**src/rtl/buffer_rx_2byte_pkg.sv**
```systemverilog
// ---------------------------------------------------------------------------
// buffer_rx_2byte_pkg
// Definitions shared by the two-byte UART buffers (RX and TX side): byte
// width, the default inter-byte timeout and the receive FSM state encoding.
// ---------------------------------------------------------------------------
package buffer_rx_2byte_pkg;

    localparam int UART_BYTE_W            = 8;
    localparam int DEFAULT_TIMEOUT_CYCLES = 100_000;

    typedef logic [UART_BYTE_W-1:0] uart_byte_t;

    typedef enum logic [2:0] {
        ST_IDLE     = 3'd0,
        ST_WAIT_TWO = 3'd1,
        ST_DONE     = 3'd2,
        ST_TIMEOUT  = 3'd3
    } rx_state_t;

endpackage

```
**src/rtl/buffer_rx_2byte_if.sv**
```systemverilog
// ---------------------------------------------------------------------------
// buffer_rx_2byte_if
// Bundles the UART RX byte stream and the assembled-frame outputs.
//   master : drives rx_done/rx_data, observes the frame outputs
//   slave  : the buffer itself
// Signals: rx_done, rx_data[7:0], byte_one[7:0], byte_two[7:0],
//          frame_valid, busy, timeout_err
// ---------------------------------------------------------------------------
interface buffer_rx_2byte_if
    import buffer_rx_2byte_pkg::*;
();

    logic       rx_done;
    uart_byte_t rx_data;
    uart_byte_t byte_one;
    uart_byte_t byte_two;
    logic       frame_valid;
    logic       busy;
    logic       timeout_err;

    modport master (
        output rx_done, rx_data,
        input  byte_one, byte_two, frame_valid, busy, timeout_err
    );

    modport slave (
        input  rx_done, rx_data,
        output byte_one, byte_two, frame_valid, busy, timeout_err
    );

endinterface

```
**src/rtl/buffer_rx_2byte_rx_timeout_counter.sv**
```systemverilog
// ---------------------------------------------------------------------------
// rx_timeout_counter
// Counts cycles spent waiting for the second byte of a frame.
//   clk, rst_n : clock, asynchronous active-low reset
//   clear      : synchronous clear to zero (has priority over run)
//   run        : count this cycle
//   expired    : combinational, high while run=1 and count == TIMEOUT_CYCLES-1
// The count saturates at TIMEOUT_CYCLES and never wraps.
// ---------------------------------------------------------------------------
module rx_timeout_counter #(
    parameter int TIMEOUT_CYCLES = 100_000
) (
    input  logic clk,
    input  logic rst_n,
    input  logic clear,
    input  logic run,
    output logic expired
);

    localparam int CNT_W = $clog2(TIMEOUT_CYCLES + 1);
    localparam logic [CNT_W-1:0] CNT_MAX  = CNT_W'(TIMEOUT_CYCLES);
    localparam logic [CNT_W-1:0] CNT_LAST = CNT_W'(TIMEOUT_CYCLES - 1);

    logic [CNT_W-1:0] cnt;

    // NOTE: sequential state uses non-blocking (<=) so every register samples
    // the pre-edge values of its neighbours, independent of statement order.
    always_ff @(posedge clk or negedge rst_n) begin
        if (!rst_n) begin
            cnt <= '0;
        end else if (clear) begin
            cnt <= '0;
        end else if (run && (cnt != CNT_MAX)) begin
            cnt <= cnt + 1'b1;
        end
    end

    assign expired = run && (cnt == CNT_LAST);

endmodule

```
**src/rtl/buffer_rx_2byte.sv**
```systemverilog
// ---------------------------------------------------------------------------
// buffer_rx_2byte
// Assembles two consecutive UART RX bytes into one 16-bit command frame
// {byte_two, byte_one}. A half frame is dropped if byte two does not arrive
// within TIMEOUT_CYCLES cycles of byte one.
//   clk, rst_n     : clock, asynchronous active-low reset
//   bus (slave)    : rx_done/rx_data in; byte_one/byte_two/frame_valid/
//                    busy/timeout_err out
// ---------------------------------------------------------------------------
module buffer_rx_2byte
    import buffer_rx_2byte_pkg::*;
#(
    parameter int TIMEOUT_CYCLES = DEFAULT_TIMEOUT_CYCLES
) (
    input  logic                   clk,
    input  logic                   rst_n,
    buffer_rx_2byte_if.slave       bus
);

    rx_state_t  state;
    rx_state_t  state_next;
    uart_byte_t hold;
    logic       expired;
    logic       run;
    logic       clear;

    // Count only while waiting with no byte arriving; gating run with rx_done
    // makes a byte that lands on the expiry cycle win over the timeout.
    assign run   = (state == ST_WAIT_TWO) && !bus.rx_done;
    assign clear = (state != ST_WAIT_TWO);

    rx_timeout_counter #(
        .TIMEOUT_CYCLES (TIMEOUT_CYCLES)
    ) u_timeout (
        .clk     (clk),
        .rst_n   (rst_n),
        .clear   (clear),
        .run     (run),
        .expired (expired)
    );

    // State register
    always_ff @(posedge clk or negedge rst_n) begin
        if (!rst_n) begin
            state <= ST_IDLE;
        end else begin
            state <= state_next;
        end
    end

    // Next-state logic. In DONE and TIMEOUT an arriving byte is treated as
    // byte one of the next frame so back-to-back traffic never drops a byte.
    // NOTE: the default assignment up front keeps every path assigned, so no
    // latch is inferred.
    always_comb begin
        state_next = ST_IDLE;
        unique case (state)
            ST_IDLE, ST_DONE, ST_TIMEOUT: begin
                state_next = bus.rx_done ? ST_WAIT_TWO : ST_IDLE;
            end
            ST_WAIT_TWO: begin
                if (bus.rx_done) begin
                    state_next = ST_DONE;
                end else if (expired) begin
                    state_next = ST_TIMEOUT;
                end else begin
                    state_next = ST_WAIT_TWO;
                end
            end
            default: state_next = ST_IDLE;
        endcase
    end

    // Outputs decoded from the registered state: one-cycle pulses, and the
    // two pulses are mutually exclusive by construction.
    always_comb begin
        bus.busy        = (state == ST_WAIT_TWO);
        bus.frame_valid = (state == ST_DONE);
        bus.timeout_err = (state == ST_TIMEOUT);
    end

    // Data path. byte_one/byte_two only change when a frame completes, so
    // they never expose a half frame.
    // NOTE: these are a handful of plain registers, so all of them are reset
    // to give a defined frame output after rst_n.
    always_ff @(posedge clk or negedge rst_n) begin
        if (!rst_n) begin
            hold         <= '0;
            bus.byte_one <= '0;
            bus.byte_two <= '0;
        end else begin
            if (bus.rx_done && (state != ST_WAIT_TWO)) begin
                hold <= bus.rx_data;
            end else if (state == ST_TIMEOUT) begin
                hold <= '0;
            end
            if (bus.rx_done && (state == ST_WAIT_TWO)) begin
                bus.byte_one <= hold;
                bus.byte_two <= bus.rx_data;
            end
        end
    end

endmodule

```
**src/flat_wrapper.sv**
```systemverilog
// flat-port wrapper written by rule: the top's interface ports become plain ports
module buffer_rx_2byte_flat import buffer_rx_2byte_pkg::*;
#(
    parameter int TIMEOUT_CYCLES = DEFAULT_TIMEOUT_CYCLES
)
  (clk, rst_n, bus_rx_done, bus_rx_data, bus_byte_one, bus_byte_two, bus_frame_valid, bus_busy, bus_timeout_err);
  buffer_rx_2byte_if bus_i ();
  input  logic clk;
  input  logic rst_n;
  input wire logic [$bits(bus_i.rx_done)-1:0] bus_rx_done;
  input wire logic [$bits(bus_i.rx_data)-1:0] bus_rx_data;
  output wire logic [$bits(bus_i.byte_one)-1:0] bus_byte_one;
  output wire logic [$bits(bus_i.byte_two)-1:0] bus_byte_two;
  output wire logic [$bits(bus_i.frame_valid)-1:0] bus_frame_valid;
  output wire logic [$bits(bus_i.busy)-1:0] bus_busy;
  output wire logic [$bits(bus_i.timeout_err)-1:0] bus_timeout_err;
  assign bus_i.rx_done = bus_rx_done;
  assign bus_i.rx_data = bus_rx_data;
  assign bus_byte_one = bus_i.byte_one;
  assign bus_byte_two = bus_i.byte_two;
  assign bus_frame_valid = bus_i.frame_valid;
  assign bus_busy = bus_i.busy;
  assign bus_timeout_err = bus_i.timeout_err;
  buffer_rx_2byte #(.TIMEOUT_CYCLES(TIMEOUT_CYCLES)) u_core (.clk(clk), .rst_n(rst_n), .bus(bus_i));
endmodule
```
**config.mk**
```make
export PLATFORM = asap7
export DESIGN_NAME = buffer_rx_2byte_flat
export DESIGN_NICKNAME = d
export VERILOG_FILES = /design/src/rtl/buffer_rx_2byte_pkg.sv /design/src/rtl/buffer_rx_2byte_if.sv /design/src/rtl/buffer_rx_2byte_rx_timeout_counter.sv /design/src/rtl/buffer_rx_2byte.sv /design/src/flat_wrapper.sv
export SDC_FILE = /design/constraint.sdc
export NUM_CORES = 1
export LEC_CHECK = 0
export ABC_AREA = 1
export BUFFER_PORTS_ARGS = -buffer_cell BUFx4_ASAP7_75t_R
export CAP_MARGIN = 5
export CORE_MARGIN = 1
export CORE_UTILIZATION = 30
export CORNER = TC
export CTS_BUF_LIST = BUFx8_ASAP7_75t_R
export CTS_CLUSTER_SIZE = 28
export DETAILED_ROUTE_END_ITERATION = 12
export GPL_TIMING_DRIVEN = 1
export PLACE_DENSITY = 0.51
export SKIP_CTS_REPAIR_TIMING = 1
export SLEW_MARGIN = 30
export SYNTH_ARGS = -nofsm -noshare
export SYNTH_HDL_FRONTEND = slang
export SYNTH_HIERARCHICAL = 1
export SYNTH_MINIMUM_KEEP_SIZE = 0
export SYNTH_SLANG_ARGS = --single-unit
```
**constraint.sdc**
```tcl
# times in ps, capacitances in fF
create_clock -name clk -period 449 [get_ports clk]
set_input_delay 89.8 -clock clk [delete_from_list [all_inputs] [get_ports clk]]
set_output_delay 89.8 -clock clk [all_outputs]
set_load 2 [all_outputs]
```
### After elaboration in Yosys (flattened, before gate mapping)

Index checks and enable logic that the tools add are counted.

| operators by class | value |
|---|---|
| mux-type cells | 8 |
| reductions and logical operators | 10 |
| equality and inequality tests | 6 |
| $add $sub $neg | 1 |

Operators by type and width:

| cell | number |
|---|---|
| 17-bit two-way mux | 2 |
| 17-bit by 1-bit adder with 17-bit output, second input constant | 1 |
| 17-bit equality test, second input constant | 1 |
| 17-bit inequality test, second input constant | 1 |
| 8-bit two-way mux | 2 |
| 3-bit by 2-bit equality test with 1-bit output, second input constant | 2 |
| 3-bit one-hot mux with 2 select lines | 1 |
| 1-bit logical AND | 5 |
| 2-bit nonzero test | 2 |
| 3-bit by 1-bit equality test with 1-bit output, second input constant | 1 |
| 3-bit zero test | 1 |
| 3-bit two-way mux | 1 |
| 3-bit by 1-bit inequality test with 1-bit output, second input constant | 1 |
| 3-bit OR reduction | 1 |
| 2-bit two-way mux | 1 |
| 1-bit zero test | 1 |
| 1-bit two-way mux | 1 |

| storage, ports and cells | value |
|---|---|
| input bits | 11 |
| word-level logic and storage cells | 30 |
| bits in registers | 44 |

### Depth between registers and ports, before layout

Gate-level depths: netlist of run 1.

| depth | value |
|---|---|
| depth after elaboration | 6 |
| gate-level depth with buffers | 9 |
| gate-level depth less buffers | 9 |

### Modules after synthesis

Netlist of run 1, hierarchy kept.

By module, submodules not included:

| module | area each (sq um) | times used | cells an instance | seq. area each (sq um) |
|---|---|---|---|---|
| buffer_rx_2byte | 22.278 | 1 | 142 | 9.856 |
| rx_timeout_counter | 22.060 | 1 | 171 | 6.444 |

### Worst setup path before layout of run 1

Ideal clock, no wire load.

| timing | value |
|---|---|
| kind | reg2reg |
| start point | register u_core.state[0] |
| end point | register u_core.u_timeout.cnt[11] |
| stages on the path, launching flop included | 9 |
| slack | 117.4 ps |
| path buffers | 3 |
| required time | 421.1 ps |
| arrival | 303.7 ps |
| setup time | 27.9 ps |
| path through | DFFASRHQNx1 INVx4 NAND2x2 BUFx12f BUFx2 INVx1 BUFx2 OAI21x1 OAI21x1 |

RTL lines:

| element | RTL line | RTL |
|---|---|---|
| from (decl) | buffer_rx_2byte.sv:20 | `rx_state_t state;` |
| from (signal assigned) | buffer_rx_2byte.sv:47 | `state <= state_next;` |
| 3-bit by 1-bit inequality test with 1-bit output (*) | buffer_rx_2byte.sv:30 | `assign clear = (state != ST_WAIT_TWO);` |
| net u_core.clear | buffer_rx_2byte.sv:25 | `logic clear;` |
| 17-bit two-way mux or 2-bit nonzero test (tied branches) | n/a |  |
| to (signal assigned) | buffer_rx_2byte_rx_timeout_counter.sv:34 | `cnt <= cnt + 1'b1;` |
| to (decl) | buffer_rx_2byte_rx_timeout_counter.sv:24 | `logic [CNT_W-1:0] cnt;` |

Mark *: on every way through the listed nets, which the timed path passes. The rest lies on a longest branch.
A chain may end at the register's enable or synchronous reset.

### Worst setup path after layout of run 1

| timing | value |
|---|---|
| start point | register u_core.u_timeout.cnt[6] |
| end point | register u_core.u_timeout.cnt[13] |

| on the way | value |
|---|---|
| cells in the longest elaborated chain, start to end | 3 |

RTL lines:

| element | RTL line | RTL |
|---|---|---|
| 17-bit by 1-bit adder with 17-bit output or 17-bit inequality test (tied branches) | buffer_rx_2byte_rx_timeout_counter.sv:34, buffer_rx_2byte_rx_timeout_counter.sv:33 |  |
| 17-bit two-way mux or 1-bit logical AND (tied branches) | buffer_rx_2byte_rx_timeout_counter.sv:33 | `end else if (run && (cnt != CNT_MAX)) begin` |
| 17-bit two-way mux or 2-bit nonzero test (tied branches) | n/a |  |

Parallel ways exist; a longest one is shown, timed or not. The select of a mux whose other input is x is not followed.

==> results of run 1 <==
[metal layers]
metal	GRT usage, %	part of all wire [%]	up-vias
M2	11.2	41	1483
M4	2.03	5.7	26
M6	0	0	0
M3	9.85	50	80
M1	-	-	1066
M5	1.77	3.8	0
M7	0	0	-
[stage by stage]
step | util [%] | area [um^2] | setup WS, ps
after floorplan | - | 46.1 | 117
after global placement | 35.0 | 50.3 | 85.3
after detailed placement | 35.0 | 50.3 | 81.3
after CTS | 35.9 | 51.5 | 101
after global routing | 35.9 | 51.5 | 86.7
final | 35.9 | 51.5 | 101
[power breakdown]
| group | total [mW] | internal, mW | switching (mW) | leakage (nW) |
|---|---|---|---|---|
| clock | 0.0897 | 0.0479 | 0.0418 | 1.66 |
| combinational | 0.169 | 0.0647 | 0.104 | 25.5 |
| sequential | 0.127 | 0.117 | 0.00942 | 6.68 |
| total | 0.385 | 0.230 | 0.155 | 33.8 |
[Yosys cell counts]
cell type and n:
DFFASRHQNx1 43, NOR3x2 1, AND2x2 6, AND2x4 2
AOI22x1 1, INVx4 2, INVx2 3, OR2x2 1
NOR2x2 13, AOI21x1 10, AND3x1 3, BUFx6f 4
OA21x2 3, BUFx5 1, AO21x1 8, NOR3x1 2
AO21x2 1, AND3x2 1, INVx1 44, TIEHIx1 2
INVx3 2, AND4x2 1, NAND2x2 17, NAND2x1 44
BUFx2 3, NAND3x1 29, OAI21x1 32, AND4x1 1
NOR2x1 29, XOR2x2 1, BUFx12f 3
[kinds of logic (layout without fill, tap and decap cells)]
logic type / after synthesis / in the layout / share of synthesized area (%)
buffers and inverters: 62 / 92 / 9.31
XOR/XNOR: 1 / 1 / 0.362
AND/OR/NAND/NOR: 150 / 150 / 39.5
flip-flops: 43 / 43 / 36.8
other: 2 / 43 / 0.197
AO/OA/AOI/OAI: 55 / 55 / 13.9
[state kept, by name, indices dropped and copies added, names as in the netlist]
signal,count
u_core/state,2
u_core/bus.byte_one,8
u_core/hold,8
u_core/u_timeout/cnt,17
u_core/bus.byte_two,8
[cell usage in the layout, fill, tap and decap left out, drive strengths merged]
cell / netlist / layout
OA21: 3 / 3
XOR2: 1 / 1
AND2: 8 / 8
BUF: 11 / 39
NOR2: 42 / 42
AND3: 4 / 4
DFFASRHQN: 43 / 43
INV: 51 / 53
NOR3: 3 / 3
AOI21: 10 / 10
NAND2: 61 / 61
OR2: 1 / 1
NAND3: 29 / 29
AO21: 9 / 9
AOI22: 1 / 1
TIEHI: 2 / 43
AND4: 2 / 2
OAI21: 32 / 32
[cell type report]
| type | count | area, um^2 |
|---|---|---|
| Clock inverter | 2 | 0.190 |
| Tie cell | 43 | 1.88 |
| Sequential cell | 43 | 16.3 |
| Inverter | 51 | 2.42 |
| Multi-Input combinational cell | 206 | 23.8 |
| Fill cell | 710 | 92.2 |
| Timing Repair Buffer | 33 | 3.31 |
| Tap cell | 88 | 2.57 |
| Clock buffer | 6 | 1.05 |
[how the worst min path moves through the flow]
stage | startpoint | end | depth (start not counted)
2_1_floorplan | u_core/u_timeout/cnt[3]$_DFFE_PN0P_ | u_core/u_timeout/cnt[3]$_DFFE_PN0P_ | 1
3_3_place_gp | u_core/bus.byte_two[5]$_DFFE_PN0P_ | u_core/bus.byte_two[5]$_DFFE_PN0P_ | 3
3_5_place_dp | u_core/bus.byte_two[5]$_DFFE_PN0P_ | u_core/bus.byte_two[5]$_DFFE_PN0P_ | 3
4_1_cts | rst_n | u_core/u_timeout/cnt[2]$_DFFE_PN0P_ | 1
5_1_grt | rst_n | u_core/u_timeout/cnt[4]$_DFFE_PN0P_ | 1
6_report | rst_n | u_core/u_timeout/cnt[3]$_DFFE_PN0P_ | 1
[critical path, delay by kind of cell (launching register included)]
kind | cells | cell delay (ps)
AO/OA/AOI/OAI | 1 | 81
flip-flops | 1 | 81
AND/OR/NAND/NOR | 5 | 132
buffers and inverters | 2 | 44
==> impl_metrics.yaml, run 1 <==
die:
  io_pins: 30
  fp.dieW_um: 14.2
  core-area_um2: 144
  row_count: 44
  die_area_um2: 200
  die_h_um: 14.2
  start_util_pct: 30.9
critical_path:
  crit_path_end_kind: "register"
  rr_startpoint: "u_core/u_timeout/cnt[6]$_DFFE_PN0P_"
  required_ps: 493
  r2r-end: "u_core/u_timeout/cnt[13]$_DFFE_PN0P_"
  crit_fanout: 14
  crit_type: "register to register"
  critical-path-slowest-cell: "DFFASRHQNx1"
  reg2reg_depth: 8
  crit_top_cell: "NOR2x2"
  crit_chain: "INVx3, NOR2x2, INVx1, NOR3x1, AOI21x1, NOR2x2, NAND2x1, NAND2x2"
  startpoint: "u_core/u_timeout/cnt[6]$_DFFE_PN0P_"
  critPathMaxStageDelay_ps: 81
  cp_data_arrival_time_ps: 392
  endpoint: "u_core/u_timeout/cnt[13]$_DFFE_PN0P_"
  startpoint_type: "register"
  rrSetupSlack_ps: 101
synthesis:
  yosys.area.top_type_share_pct: 36.8
  synth.avg_cell_area_um2: 0.142
  yosys_warnings: 34
  ys_types: 31
  synth_area_leaders: "DFFASRHQNx1 37%, NAND3x1 10%, NAND2x1 8.7%"
  netlist_area_um2: 44.3
  synthCells: 313
  synth-seq-cells: 43
  synth.largest_area_cell: "DFFASRHQNx1"
  ys_seq_area_share_pct: 36.8
sta:
  hold_slack_ps: 55.6
  final.setup.tns_ps: 0
  finalCriticalPeriod_ps: 348
  final_hold_viol_count: 0
  rsz0062_at_grt: "false"
  finalCritPeriodShare_pct: 77.5
  finalMaxSlewViolations: 0
  relSlewSlack_pct: 47.1
  tightestPinTransition_ps: 169
  max_freq_mhz: 2870
  skew_ps: 2.52
  finalSetupViolations: 0
power_and_ir_drop:
  vdd_drop_max_v: 0.00228
  total_power_mw: 0.385
  powerDensity_nw_per_um2: 7470
  leakage_nw: 33.8
detailed_routing:
  routedWlPerCell_um: 1.60
  drtAntennaViolNets: 0
  vias: 2655
  totalWireLength_um: 754
  first_pass_iters: 3
  via_per_inst: 5.63
  wl_m4_um: 43
  wirelength_m2_um: 306
  dr.first_iter.drc_count: 26
  dr_wl_m3_um: 374
  route.detailed.drc: 0
layout:
  area_growth_pct: 16.2
  drive_above_1_share_pct: 24.7
  nets: 394
  layout.cells.non_filler: 472
  antenna_cells: 0
clock_network:
  htree_num_levels: 2
  cts_tree: "built"
  clock_latency_ps: 50
  cts-root-buf: "BUFx8"
  clock_tree.buffer_depth: 2
  numCtsBuffers: 5
  cts_sinks: 43
  cts.clk_slew.worst_paths_ps: 17
global_routing:
  grt_pass1_vias: 2489
  grt_use_total_pct: 5.08
  grt_max_degree: 44
  grt_pass1_wl_um: 1250
  overflow: 0
min_path:
  min_path_type: "primary input to asynchronous set/reset pin"
status:
  outcome: "finished, final reports clean"
place:
  place_hpwl_um: 563
  dp_cells: 464
  place_congestion: 0.518
  port_buffers: 29
flow_run:
  cap_violations: 0
Note: power is estimated with default switching activity, not from simulation.
==> run 2, diff against run 1 <==
- PLACE_DENSITY: 0.51 -> 0.53
- clock period: 449 -> 315 ps (I/O delays scaled with it)
==> run 2 against run 1 <==
Effect of this change:
- non-clock buffer count grew 10
- first-iteration DRC count grew 69%
- utilization grew 0.61 points
- clock skew grew 0.87 ps
- clock power grew 38%
- worst hold slack lost 26 ps
- combinational power grew 46%
- critical path type is now register to output port
- critical endpoint is now bus_busy
==> impl_metrics.yaml, run 2 (same netlist as run 1, synthesis figures left out) <==
detailed_routing:
  drtAntennaViolNets: 0
  route.detailed.drc: 0
  wirelength_m2_um: 325
  totalWireLength_um: 790
  dr.first_iter.drc_count: 44
  dr_wl_m3_um: 395
  routedWlPerCell_um: 1.64
  first_pass_iters: 2
  vias: 2716
  wl_m4_um: 48
  via_per_inst: 5.63
sta:
  finalMaxSlewViolations: 0
  finalSetupViolations: 0
  final_hold_viol_count: 0
  finalCritPeriodShare_pct: 95.3
  rsz0062_at_grt: "false"
  tightestPinTransition_ps: 110
  relSlewSlack_pct: 65.7
  finalCriticalPeriod_ps: 300
  final.setup.tns_ps: 0
  max_freq_mhz: 3330
  hold_slack_ps: 30.1
  skew_ps: 3.39
place:
  place_congestion: 0.555
  place_hpwl_um: 595
  place_area_um2: 51.2
  dp_cells: 474
  port_buffers: 29
clock_network:
  cts_tree: "built"
  htree_num_levels: 2
  clock_latency_ps: 51
  cts-root-buf: "BUFx8"
  clock_tree.buffer_depth: 2
  numCtsBuffers: 5
  cts.clk_slew.worst_paths_ps: 19
  cts_sinks: 43
global_routing:
  grt_use_total_pct: 5.24
  overflow: 0
  grt_max_degree: 44
  grt_pass1_wl_um: 1300
  grt_pass1_vias: 2628
critical_path:
  r2r-end: "u_core/u_timeout/cnt[8]$_DFFE_PN0P_"
  startpoint_type: "register"
  crit_path_end_kind: "output port"
  required_ps: 252
  reg2reg_depth: 8
  cp_data_arrival_time_ps: 237
  critical-path-slowest-cell: "DFFASRHQNx1"
  crit_type: "register to output port"
  rrSetupSlack_ps: 21
  crit_chain: "BUFx3, INVx4, NOR2x2, BUFx4"
  rr_startpoint: "u_core/u_timeout/cnt[0]$_DFFE_PN0P_"
  critPathMaxStageDelay_ps: 70
  crit_fanout: 11
layout:
  layout.cells.non_filler: 482
  largest_reg_flops: 17
  multiInputGateArea_um2: 23.8
  area_growth_pct: 18.2
  antenna_cells: 0
  fin_area_um2: 52.4
  fill_cells: 719
  regArea_um2: 16.3
  final_cell_mix: "44 x NAND2x1, 43 x INVx1, 43 x DFFASRHQNx1, 43 x TIEHIx1, 32 x OAI21x1"
  final_common_cell: "NAND2x1"
  nets: 404
  top_register: "u_core/u_timeout/cnt"
  drive_above_1_share_pct: 26.9
die:
  fp.dieW_um: 14.2
  io_pins: 30
  die_area_um2: 200
  start_util_pct: 30.9
  core-area_um2: 144
  row_count: 44
  die_h_um: 14.2
flow_run:
  cap_violations: 0
min_path:
  min_path_type: "primary input to asynchronous set/reset pin"
power_and_ir_drop:
  powerDensity_nw_per_um2: 10500
  leakage_nw: 35.6
  vdd_drop_max_v: 0.00292
status:
  outcome: "finished, final reports clean"
[run 2: changes by cell type in the layout (fill, tap and decap cells not counted)]
cell / change
BUFx3: +9
BUFx6f: +1
BUFx8: -1
INVx1: -1
INVx2: +1
INVx3: +1
INVx4: -1
INVx6: +1
[run 2: layout make-up]
| type | instances | area share [%] |
|---|---|---|
| timing repair buffer | 43 | 8.09 |
| sequential | 43 | 31.1 |
| multi-input combinational | 206 | 45.5 |
| tap | 88 | 4.90 |
| tie | 43 | 3.59 |
| clock buffer | 5 | 1.67 |
| inverter | 51 | 4.65 |
| clock inverter | 3 | 0.556 |
[run 2: critical path, delay by kind of cell (launching register included)]
kind,cells,cell delay (ps)
AND/OR/NAND/NOR,1,28
buffers and inverters,3,87
flip-flops,1,70
[run 2: per-stage QoR]
step           power, mW  setup WS [ps]  util, %
2_1_floorplan      0.373           6.47        -
3_3_place_gp       0.430           26.3     35.7
3_5_place_dp       0.433           23.5     35.7
4_1_cts            0.558           11.5     36.5
5_1_grt            0.575           4.99     36.5
6_report           0.550           14.9     36.5
[run 2: metal layers]
metal / part of all wire, % / track usage [%]
M3: 50 / 10.7
M7: 0 / 0
M4: 6.1 / 1.85
M2: 41 / 11.5
M6: 0 / 0
M5: 2.7 / 1.45
[run 2: worst max path at each step]
stage / from / slack, ps / endpoint
2_1_floorplan: u_core/state[0]$_DFF_PN0_ / 6 / u_core/u_timeout/cnt[11]$_DFFE_PN0P_
3_3_place_gp: u_core/u_timeout/cnt[0]$_DFFE_PN0P_ / 26 / u_core/u_timeout/cnt[8]$_DFFE_PN0P_
3_5_place_dp: u_core/state[0]$_DFF_PN0_ / 24 / u_core/u_timeout/cnt[0]$_DFFE_PN0P_
4_1_cts: u_core/state[1]$_DFF_PN0_ / 11 / bus_busy
5_1_grt: u_core/state[1]$_DFF_PN0_ / 5 / bus_busy
6_report: u_core/state[1]$_DFF_PN0_ / 15 / bus_busy
[run 2: report_power, final]
group / switching [mW] / leakage [nW] / total [mW] / internal, mW
Combinational: 0.151 / 27.4 / 0.246 / 0.0951
Clock: 0.0641 / 1.55 / 0.124 / 0.0600
Sequential: 0.0126 / 6.68 / 0.180 / 0.167
==> run 3, diff against run 2 <==
- BUFFER_PORTS_ARGS: -buffer_cell BUFx4_ASAP7_75t_R -> unset
- DONT_BUFFER_PORTS: unset -> 1
- PLACE_DENSITY: 0.53 -> 0.51
==> run 3 against run 2 <==
Effect of this change:
- wire length increased by 1.1%
- sequential cell count stayed put
- power fell by 9.6%
- final cell count fell by 6.0%
- critical path depth is 4 higher
- design area down 5.6%
- critical endpoint is now u_core/u_timeout/cnt[7]$_DFFE_PN0P_
- largest cell class unchanged
- highest routed layer unchanged
==> impl_metrics.yaml, run 3 (same netlist as run 1, synthesis figures left out) <==
detailed_routing:
  via_per_inst: 5.85
  vias: 2649
  totalWireLength_um: 799
  dr.first_iter.drc_count: 79
  first_pass_iters: 3
  route.detailed.drc: 0
  routedWlPerCell_um: 1.76
  drtAntennaViolNets: 0
layout:
  drive_above_1_share_pct: 21.1
  area_growth_pct: 11.6
  top_register: "u_core/u_timeout/cnt"
  final_common_cell: "NAND2x1"
  finalCoreUtilization_pct: 34.4
  largest_reg_flops: 17
  fin_area_um2: 49.5
  final_cell_mix: "44 x NAND2x1, 43 x INVx1, 43 x DFFASRHQNx1, 43 x TIEHIx1, 32 x OAI21x1"
  antenna_cells: 0
  nets: 375
clock_network:
  cts-root-buf: "BUFx8"
  cts_sinks: 43
  htree_num_levels: 2
  numCtsBuffers: 5
  clock_latency_ps: 49
  cts_tree: "built"
  cts.clk_slew.worst_paths_ps: 18
  clock_tree.buffer_depth: 2
critical_path:
  crit_chain: "NAND2x1, NOR2x2, NAND2x2, INVx2, AOI21x1, NOR2x2, NAND2x1, NAND2x2"
  cp_data_arrival_time_ps: 337
  crit_fanout: 8
  critPathTopFamily: "simple AND/OR/NAND/NOR gates"
  startpoint_type: "register"
  crit_type: "register to register"
  required_ps: 359
  critPathMaxStageDelay_ps: 78
  crit_cells: 8
  crit_path_end_kind: "register"
  reg2reg_depth: 8
  critical-path-slowest-cell: "DFFASRHQNx1"
  critPathBufInv: 1
die:
  start_util_pct: 30.9
  io_pins: 30
  die_h_um: 14.2
  fp.dieW_um: 14.2
  die_area_um2: 200
  core-area_um2: 144
  row_count: 44
place:
  place_area_um2: 48.3
  place_congestion: 0.550
  place_hpwl_um: 587
  port_buffers: 0
power_and_ir_drop:
  vdd_drop_max_v: 0.00262
  leakage_nw: 31.8
  powerDensity_nw_per_um2: 10000
status:
  outcome: "finished, final reports clean"
global_routing:
  grt_use_total_pct: 5.30
  grt_pass1_wl_um: 1290
  grt_max_degree: 44
  overflow: 0
  grt_pass1_vias: 2501
sta:
  finalSetupViolations: 0
  finalMaxSlewViolations: 0
  tightestPinTransition_ps: 212
  final_hold_viol_count: 0
  relSlewSlack_pct: 33.9
  skew_ps: 2.42
  finalCritPeriodShare_pct: 93.0
  final.setup.tns_ps: 0
  rsz0062_at_grt: "false"
  finalCriticalPeriod_ps: 293
  max_freq_mhz: 3410
min_path:
  min_path_type: "primary input to register"
  hold_depth: 2
flow_run:
  cap_violations: 0
run 3: layout make-up:
cell class,instances,area [um^2]
clock inverter,3,0.233
multi-input combinational,206,23.8
tie,43,1.88
fill,680,94.2
tap,88,2.57
clock buffer,5,0.875
inverter,51,2.43
timing repair buffer,14,1.39
sequential,43,16.3
run 3: worst paths after layout:
kind / start / endpoint / slack (ps)
max in group asynchronous: rst_n / u_core/u_timeout/cnt[7]$_DFFE_PN0P_ / 220
setup / recovery: u_core/u_timeout/cnt[12]$_DFFE_PN0P_ / u_core/u_timeout/cnt[7]$_DFFE_PN0P_ / 22
hold reg to reg: u_core/hold[2]$_DFFE_PN0P_ / u_core/hold[2]$_DFFE_PN0P_ / 67
min in group asynchronous: rst_n / u_core/u_timeout/cnt[6]$_DFFE_PN0P_ / 42
hold / removal: bus_rx_data[0] / u_core/hold[0]$_DFFE_PN0P_ / 16
setup reg to reg: u_core/u_timeout/cnt[12]$_DFFE_PN0P_ / u_core/u_timeout/cnt[7]$_DFFE_PN0P_ / 22
run 3: layer usage:
| metal | vias to the layer above | wire length [um] | global-route usage (%) |
|---|---|---|---|
| M3 | 85 | 386 | 9.98 |
| M5 | 0 | 40 | 2.31 |
| M2 | 1505 | 328 | 12.0 |
| M6 | 0 | 0 | 0 |
| M1 | 1028 | - | - |
| M7 | - | 0 | 0 |
| M4 | 31 | 43 | 1.71 |
run 3: stage by stage:
stage / setup slack (ps) / total power [mW] / instances / hold WS (ps)
floorplan: 6.47 / 0.373 / 354 / 41.8
global placement: 24.5 / 0.379 / 444 / 42.8
detailed placement: 22.3 / 0.381 / 444 / 43.7
CTS: 23.7 / 0.500 / 452 / -12.7
global route: 11.2 / 0.519 / 453 / 13.6
finish: 22.0 / 0.497 / 453 / 16.4
run 3: report_power, final:
part	switching (mW)	internal (mW)	leakage (nW)
clock	0.0600	0.0583	1.45
sequential	0.0126	0.167	6.68
combinational	0.141	0.0570	23.7
total	0.214	0.283	31.8
